--- config.mk ---
export PLATFORM = asap7
export DESIGN_NAME = ps2_host_tx
export DESIGN_NICKNAME = d
export VERILOG_FILES = /design/src/rtl/ps2_host_tx.sv
export SDC_FILE = /design/constraint.sdc
export NUM_CORES = 1
export LEC_CHECK = 0
export BUFFER_PORTS_ARGS = -buffer_cell BUFx2_ASAP7_75t_R
export CORE_UTILIZATION = 30
export CORNER = BC
export DETAILED_ROUTE_END_ITERATION = 7
export SLEW_MARGIN = 20
export SYNTH_ARGS = -nofsm -noshare
export SYNTH_HDL_FRONTEND = slang
export SYNTH_SLANG_ARGS = --single-unit
--- constraint.sdc ---
# times in ps, capacitances in fF
create_clock -name clk -period 370 [get_ports clk]
set_input_delay 55.5 -clock clk [delete_from_list [all_inputs] [get_ports clk]]
set_output_delay 55.5 -clock clk [all_outputs]
set_load 2 [all_outputs]
--- src/rtl/ps2_host_tx.sv ---
// Host-to-device PS/2 transmitter: request-to-send, 8 data bits LSB first, odd parity,
// stop, then device ACK check. Drives the open-drain pads through active-high pull-low enables.
module ps2_host_tx #(
  parameter int unsigned INHIBIT_CYCLES = 10000,
  parameter int unsigned TIMEOUT_CYCLES = 1500000
) (
  input  logic       clk,
  input  logic       rst,
  input  logic       ps2_clk_in,
  input  logic       ps2_data_in,
  output logic       ps2_clk_oe,
  output logic       ps2_data_oe,
  input  logic       tx_valid,
  input  logic [7:0] tx_data,
  output logic       tx_ready,
  output logic       busy,
  output logic       done,
  output logic       err
);

  localparam int unsigned CNT_MAX = (INHIBIT_CYCLES > TIMEOUT_CYCLES) ? INHIBIT_CYCLES : TIMEOUT_CYCLES;
  localparam int CW = $clog2(CNT_MAX + 1);

  typedef enum logic [2:0] {
    ST_IDLE,
    ST_INHIBIT,
    ST_START,
    ST_SHIFT,
    ST_ACK,
    ST_WAIT_IDLE
  } state_t;

  function automatic logic odd_parity(input logic [7:0] d);
    return ~^d;
  endfunction

  state_t        state_r, state_s;
  logic [CW-1:0] cnt_r, cnt_s, cnt_inc_s;
  logic [9:0]    frame_r, frame_s;
  logic [3:0]    bit_cnt_r, bit_cnt_s;
  logic [1:0]    clk_sync_r, data_sync_r;
  logic          clk_prev_r;
  logic          fall_s, to_hit_s, data_oe_s, done_s, err_s;

  assign fall_s   = clk_prev_r & ~clk_sync_r[1];
  assign to_hit_s = (cnt_r == CW'(TIMEOUT_CYCLES - 1));

  // Pad synchronizers; idle bus level is high so reset to 1 to avoid a false falling edge.
  always_ff @(posedge clk or negedge rst) begin
    if (!rst) begin
      clk_sync_r  <= 2'b11;
      data_sync_r <= 2'b11;
      clk_prev_r  <= 1'b1;
    end else begin
      clk_sync_r  <= {clk_sync_r[0], ps2_clk_in};
      data_sync_r <= {data_sync_r[0], ps2_data_in};
      clk_prev_r  <= clk_sync_r[1];
    end
  end

  // Next-state, datapath and pulse decode; a falling edge wins over a coinciding timeout.
  always_comb begin
    state_s   = state_r;
    cnt_s     = cnt_r;
    frame_s   = frame_r;
    bit_cnt_s = bit_cnt_r;
    data_oe_s = ps2_data_oe;
    done_s    = 1'b0;
    err_s     = 1'b0;
    cnt_inc_s = to_hit_s ? cnt_r : cnt_r + CW'(1);
    case (state_r)
      ST_IDLE: begin
        data_oe_s = 1'b0;
        if (tx_valid && tx_ready) begin
          frame_s   = {1'b1, odd_parity(tx_data), tx_data};
          bit_cnt_s = 4'd0;
          cnt_s     = {CW{1'b0}};
          state_s   = ST_INHIBIT;
        end else begin
          state_s = ST_IDLE;
        end
      end
      ST_INHIBIT: begin
        if (cnt_r == CW'(INHIBIT_CYCLES - 1)) begin
          cnt_s     = {CW{1'b0}};
          data_oe_s = 1'b1;
          state_s   = ST_START;
        end else begin
          cnt_s = cnt_r + CW'(1);
        end
      end
      ST_START: begin
        cnt_s     = {CW{1'b0}};
        data_oe_s = 1'b1;
        state_s   = ST_SHIFT;
      end
      ST_SHIFT: begin
        cnt_s = cnt_inc_s;
        if (fall_s) begin
          data_oe_s = ~frame_r[0];
          frame_s   = {1'b0, frame_r[9:1]};
          bit_cnt_s = bit_cnt_r + 4'd1;
          if (bit_cnt_r == 4'd9) begin
            state_s = ST_ACK;
          end else begin
            state_s = ST_SHIFT;
          end
        end else if (to_hit_s) begin
          err_s   = 1'b1;
          state_s = ST_IDLE;
        end else begin
          state_s = ST_SHIFT;
        end
      end
      ST_ACK: begin
        cnt_s = cnt_inc_s;
        if (fall_s) begin
          if (data_sync_r[1] == 1'b0) begin
            state_s = ST_WAIT_IDLE;
          end else begin
            err_s   = 1'b1;
            state_s = ST_IDLE;
          end
        end else if (to_hit_s) begin
          err_s   = 1'b1;
          state_s = ST_IDLE;
        end else begin
          state_s = ST_ACK;
        end
      end
      ST_WAIT_IDLE: begin
        cnt_s = cnt_inc_s;
        if (clk_sync_r[1] && data_sync_r[1]) begin
          done_s  = 1'b1;
          state_s = ST_IDLE;
        end else if (to_hit_s) begin
          err_s   = 1'b1;
          state_s = ST_IDLE;
        end else begin
          state_s = ST_WAIT_IDLE;
        end
      end
      default: begin
        data_oe_s = 1'b0;
        state_s   = ST_IDLE;
      end
    endcase
  end

  // State and registered outputs, decoded from the next state so they align with it.
  always_ff @(posedge clk or negedge rst) begin
    if (!rst) begin
      state_r     <= ST_IDLE;
      cnt_r       <= {CW{1'b0}};
      frame_r     <= 10'd0;
      bit_cnt_r   <= 4'd0;
      ps2_clk_oe  <= 1'b0;
      ps2_data_oe <= 1'b0;
      tx_ready    <= 1'b1;
      busy        <= 1'b0;
      done        <= 1'b0;
      err         <= 1'b0;
    end else begin
      state_r     <= state_s;
      cnt_r       <= cnt_s;
      frame_r     <= frame_s;
      bit_cnt_r   <= bit_cnt_s;
      ps2_clk_oe  <= (state_s == ST_INHIBIT) || (state_s == ST_START);
      ps2_data_oe <= (state_s == ST_IDLE) ? 1'b0 : data_oe_s;
      tx_ready    <= (state_s == ST_IDLE);
      busy        <= (state_s != ST_IDLE);
      done        <= done_s;
      err         <= err_s;
    end
  end

endmodule
==> results of run 1 <==
==> cell type report <==
cell class                 count  share of cell area
timing repair buffer          19              0.0307
multi-input combinational    167               0.403
tap                           84              0.0537
sequential                    49               0.407
tie                           49              0.0470
inverter                      36              0.0345
clock buffer                   8              0.0240
==> path summary, 6_finish.rpt <==
path	startpoint	endpoint	slack, ps	cells after the start
max in group asynchronous	rst	clk_sync_r[1]$_DFF_PN1_	262	1
worst min-delay path	ps2_data_in	data_sync_r[0]$_DFF_PN1_	9	1
worst max register to register	cnt_r[16]$_DFFE_PN0P_	cnt_r[20]$_DFFE_PN0P_	85	7
min in group asynchronous	rst	cnt_r[1]$_DFFE_PN0P_	42	1
worst min register to register	clk_sync_r[0]$_DFF_PN1_	clk_sync_r[1]$_DFF_PN1_	31	1
worst max-delay path	cnt_r[16]$_DFFE_PN0P_	cnt_r[20]$_DFFE_PN0P_	85	7
==> synth_stat cells (8+ instances only) <==
library cell   n
AND2x2        10
AND3x1        14
AO21x1        15
AO221x1        9
BUFx2          9
DFFASRHQNx1   49
INVx1         36
NAND2x1        9
NOR2x1        12
OA211x2       11
OAI21x1       14
OR3x1          8
XNOR2x2        8
==> layer usage <==
layer	wire [um]	global-route usage
M6	0	0
M4	35	0.0124
M5	18	0.0155
M3	316	0.0908
M2	280	0.109
M7	0	0
==> logic make-up after synthesis <==
family,after synthesis,synth area share
AND/OR/NAND/NOR,86,0.210
AO/OA/AOI/OAI,72,0.218
flip-flops,49,0.469
buffers and inverters,48,0.0645
XOR/XNOR,9,0.0365
other,1,0.00111
==> flip-flops by register name, summed over array words and instances (netlist names), 2 cells and up <==
name,cells
cnt_r,21
frame_r,10
bit_cnt_r,4
state_r,3
clk_sync_r,2
data_sync_r,2
==> where the power goes <==
group	switching (mW)	total, mW	internal [mW]
clock network	0.0623	0.137	0.0749
logic	0.0759	0.154	0.0784
registers	0.0372	0.238	0.201
==> stage by stage <==
stage	setup WS, ps	power, mW
3_5_place_dp	88.0	0.398
2_1_floorplan	114	0.376
5_1_grt	76.2	0.549
3_3_place_gp	90.4	0.396
4_1_cts	85.3	0.533
6_report	85.1	0.530
==> run metrics, run 1 <==
Starting Density=0.305; pwr dens=11,600 nW/um2; Critical Path End Type=flip-flop; most frequent cells in the layout=DFFASRHQNx1 (49), TIEHIx1 (49), INVx1 (36); first-pass GRT wire length=1110 um; Root Driver=BUFx4; P&R area growth vs syn=15.3%; H-tree Lvls=2; Seq cells post-synth=49; slowest stage cell, crit path=DFFASRHQNx1; mean post-synth cell area=between 0.1 and 0.15 um2; Setup Fix Bufs, Post-CTS=0; fin nets=340; vias=2,586; Finished Layout Cells=412; GRT overflow=0; share of cells above drive strength 1=0.247; Cells after Synth=265; CTS clk-pin slew, worst paths=20 ps; worst endpoint required time=402 ps; Syn Std Cell Area=39.6 um2; post-synthesis sequential area ratio=0.469; CTS tree=built; post-synth top area cell=DFFASRHQNx1; Post-DRT Antenna Nets=0; leakage=between 20 and 25 nW; WS Path Type=flip-flop to flip-flop; Cell variety after synth=36; post-route cell area=45.6 um2; synth top area cells=DFFASRHQNx1 (47%), OAI21x1 (4.1%), INVx1 (4.0%); crit-path most repeated cell=AND3x1; Fin. Hold Viols=0; RSZ-0062 raised after global routing=no; Reg area=18.6 um2; # fillers=640; period utilisation layout=0.770; placed instance count=between 400 and 500; Clock Skew=3.00 ps; Routed wire per std cell=1.58 um; critical path startpoint category=flip-flop; GRT Resource Usage Total=0.0464; DRC Markers=0; post-route minimum period=between 200 and 300 ps; post-CTS sizing=0; initial DRC count=63; data arrival time of the critical path=317 ps; vias in the first global route=2,403; maximum vdd drop=2.67 mV; Final Slew Violations=0; worst min path class=input pin to flip-flop; num rows=42; synth warn=1; Final Wtd Congestion=roughly 0.51; outcome=completed; share of the synthesized area in the top cell type=0.469; 1st-pass router iterations=4; Fmax achieved=3510 MHz; asr flop ratio synth=1.00; Rel. slew slack=0.482; final setup TNS=0 ps; I/O Buffers=18; vias per cell=6.28; pin slew with the least headroom to its limit=166 ps; total core area=130 um2; max cap viols=0; DPL Wire Length=473 um; hold buffers post-CTS=0; area of the multi-input gates=between 15 and 20 um2; hold_ws=9.06 ps; Num Clock Sinks=49; die area=182 um2; clock buffer depth=2; Worst-Skew Late Latency=44 ps; Most used DFF post-synth=DFFASRHQNx1; largest net degree at the start of global routing=50; Core Util, Final=0.352; crit path buf inv count=1; # setup viols final=0; Ports=19; Slowest Stage Delay on Critical Path=60 ps; crit path cell chain=AND4x1 > AND5x1 > AND3x1 > AO21x1 > BUFx3 > OR4x2 > AND3x1; delay-heaviest family, CP=simple AND/OR/NAND/NOR gates; Die H=13.5 um; Cell Area, Placed=44.5 um2; CP max FO=17; Die W=13.5 um; n_diodes=0; Routed WL=650 um; Num CTS Buffers=5
(Power assumes the default switching activity.)
==> run 2, diff against run 1 <==
Settings changed: ABC_AREA set to 1.
Clock period 370 ps to 230 ps, I/O delays scaled along.
==> run 2 against run 1 <==
  * Maximum frequency increased by 29%
  * Critical path depth increased by 2
  * Setup slack worse by 75 ps
  * Clock-buffer cell count fell by 2
  * Total power is 13% lower
  * Critical endpoint is now cnt_r[16]$_DFFE_PN0P_
==> run metrics, run 2 <==
n_diodes=0 (unchanged); Place WS=12.3 ps (-75.7 ps); most frequent cells in the layout=INVx1 (58), NOR2x1 (49), DFFASRHQNx1 (49), TIEHIx1 (49), NAND2x1 (35); main combinational cell family by area after synthesis=simple AND/OR/NAND/NOR gates; post-synth top area cell=DFFASRHQNx1; final setup TNS=0 ps (unchanged); post-synthesis sequential area ratio=0.390 (-0.0793); share of cells above drive strength 1=0.230 (-0.0170); Setup Fix Bufs, Post-CTS=0 (unchanged); Worst-Skew Late Latency=45 ps (about the same); Num CTS Buffers=5 (unchanged); leakage=32.6 nW (+50%); Die W=14.6 um (+8.3%); RSZ-0062 raised after global routing=no; asr flop ratio synth=1.00 (unchanged); clock buffer depth=2 (unchanged); maximum vdd drop=4.05 mV (+52%); fin nets=460 (+35%); die area=213 um2 (+17%); Routed WL=818 um (+26%); crit path cell chain=NOR2x2 > NAND2x2 > NOR2x1 > NAND2x2 > NOR2x1 > NAND2x1 > XOR2x1 > NAND2x1 > OAI21x1; initial DRC count=81 (+29%); # fillers=754 (+18%); Cell variety after synth=31 (-14%); # setup viols final=0 (unchanged); worst endpoint required time=261 ps (-141 ps); 1st-pass router iterations=4 (unchanged); commonest non-fill, non-tap cell in the layout=INVx1; Syn Std Cell Area=47.6 um2 (+20%); Num Clock Sinks=49 (unchanged); P&R area growth vs syn=17.1%; Seq cells post-synth=49 (unchanged); pin slew with the least headroom to its limit=122 ps (-43.3 ps); DRC Markers=0 (unchanged); critical path startpoint category=flip-flop; post-route minimum period=220 ps (-64.5 ps); top cells by count, synth=INVx1 (58), DFFASRHQNx1 (49), NOR2x1 (49); CTS clk-pin slew, worst paths=21 ps (about the same); Largest Register=cnt_r; Rel. slew slack=0.618 (+0.135); Die H=14.6 um (+8.3%); most frequent cell after synthesis=INVx1; synth top area cells=DFFASRHQNx1 (39%), NOR2x1 (9.0%), NAND2x1 (6.4%); synth warn=1 (unchanged); crit path buf inv count=0 (-1); vias in the first global route=2,976 (+24%); Most used DFF post-synth=DFFASRHQNx1; WS Path Type=flip-flop to flip-flop; CTS tree=built; CP Depth=9 (+2); compound-cell area share of the yosys netlist=0.171 (-0.0470); period utilisation layout=0.958 (+0.188); Ports=19 (unchanged); slowest stage cell, crit path=DFFASRHQNx1; simple-gate share of the synthesized area=0.296 (+0.0857); Core Util, Final=0.358 (+0.00679); Final Slew Violations=0 (unchanged); Post-DRT Antenna Nets=0 (unchanged); Largest regs=cnt_r x21, frame_r x10, bit_cnt_r x4; adder-cell share of the synthesized area=0 (unchanged); share of the synthesized area in the top cell type=0.390 (-0.0793); GRT Resource Usage Total=0.0504 (+0.00396); outcome=completed; vias=3,160 (+22%); Clock Skew=3.10 ps (+0.0963 ps); Slowest Stage Delay on Critical Path=56 ps (-4 ps); Starting Density=0.306 (+0.00123); I/O Buffers=18 (unchanged); Final Wtd Congestion=0.554 (+7.6%); largest net degree at the start of global routing=34 (-32%); Routed wire per std cell=1.51 um (-4.0%); num rows=46 (+9.5%); worst min path class=input pin to async pin; Critical Path End Type=flip-flop; first-pass GRT wire length=1390 um (+26%); max cap viols=0 (unchanged); DPL Wire Length=628 um (+33%); Fmax achieved=4540 MHz (+29%); CP max FO=5 (-12); final worst slack=9.58 ps (-75.5 ps); Fin. Hold Viols=0 (unchanged); XOR/XNOR Fraction of Synth Area=0.0542 (+0.0177); max reg flops=21 (unchanged); post-CTS sizing=0 (unchanged); data arrival time of the critical path=252 ps (-66 ps); delay-heaviest family, CP=simple AND/OR/NAND/NOR gates; total core area=156 um2 (+20%); Root Driver=BUFx4; R2R cell count=9 (+2); GRT overflow=0 (unchanged); pwr dens=8260 nW/um2 (-29%); Cells after Synth=362 (+37%); vias per cell=5.85 (-6.8%); mean post-synth cell area=0.132 um2 (-12%); H-tree Lvls=2 (unchanged); hold_ws=6.44 ps (-2.61 ps)
==> run 2: changes by cell type after synthesis, moves of 7 or more <==
cell / previous run / this run
INVx1: 36 / 58
XOR2x2: 1 / 12
AOI21x1: 6 / 13
AO221x1: 9 / 0
AO32x1: 2 / 10
OA211x2: 11 / 0
NOR2x1: 12 / 49
OR3x1: 8 / 0
NAND3x1: 1 / 9
NAND2x1: 9 / 35
AO21x1: 15 / 31
==> run 2: power by group <==
part           internal (mW)  total (mW)  switching (mW)  leakage, nW
Sequential             0.217       0.218        0.000813         5.51
Clock                 0.0884       0.202           0.113        0.752
Combinational         0.0178      0.0411          0.0233         26.4
==> run 2: layout make-up <==
cell class                      instances  area [um2]  share of cell area
Tie cell                               49        2.14              0.0384
Multi-Input combinational cell        236        24.8               0.445
Sequential cell                        49        18.6               0.333
Timing Repair Buffer                   41        3.38              0.0607
Clock buffer                            6       0.744              0.0133
Inverter                               65        3.00              0.0539
Clock inverter                          2       0.394             0.00706
Tap cell                               92        2.68              0.0481
==> run 2: routing by layer <==
layer	global-route usage	share of wire	routed length, um	up-vias
M6	0	0	0	0
M3	0.101	0.50	409	102
M7	0	0	0	-
M5	0.0156	0.022	18	0
M4	0.0155	0.059	48	15
M2	0.113	0.42	342	1782
M1	-	-	-	1261
==> run 2: worst paths after layout <==
path	slack (ps)	endpoint	from
max	10	cnt_r[16]$_DFFE_PN0P_	cnt_r[1]$_DFFE_PN0P_
min	6	bit_cnt_r[2]$_DFFE_PN0P_	rst
max reg2reg	10	cnt_r[16]$_DFFE_PN0P_	cnt_r[1]$_DFFE_PN0P_
min reg2reg	30	clk_sync_r[1]$_DFF_PN1_	clk_sync_r[0]$_DFF_PN1_
max in group asynchronous	163	cnt_r[14]$_DFFE_PN0P_	rst
min in group clk	9	clk_sync_r[0]$_DFF_PN1_	ps2_clk_in
==> run 2: cell families (layout without fill, tap and decap cells) <==
group	count (synthesis)	after routing
buffers and inverters	76	114
other	1	49
and+or+nand+nor	142	142
xor gates and xnor gates	16	16
DFF	49	49
AOI/OAI and AO/OA	78	78
==> run 2: timing repair <==
action,CTS,global route
hold buffers,4,0
endpoints found under the hold margin,2,0
endpoints found under the setup margin,0,0
==> run 2: through the flow <==
| stage | instances | instance area [um2] | total power [mW] |
|---|---|---|---|
| after floorplan | 410 | 49.7 | 0.250 |
| after global placement | 528 | 54.3 | 0.264 |
| after detailed placement | 528 | 54.3 | 0.264 |
| after CTS | 540 | 55.8 | 0.467 |
| after global routing | 540 | 55.8 | 0.479 |
| final | 540 | 55.8 | 0.460 |
==> run 2: worst register-to-register path: stages, from the launching register on <==
cell and delay [ps]:
DFFASRHQNx1 56, NOR2x2 20, NAND2x2 21, NOR2x1 24
NAND2x2 15, NOR2x1 16, NAND2x1 19, XOR2x1 20
NAND2x1 9, OAI21x1 9
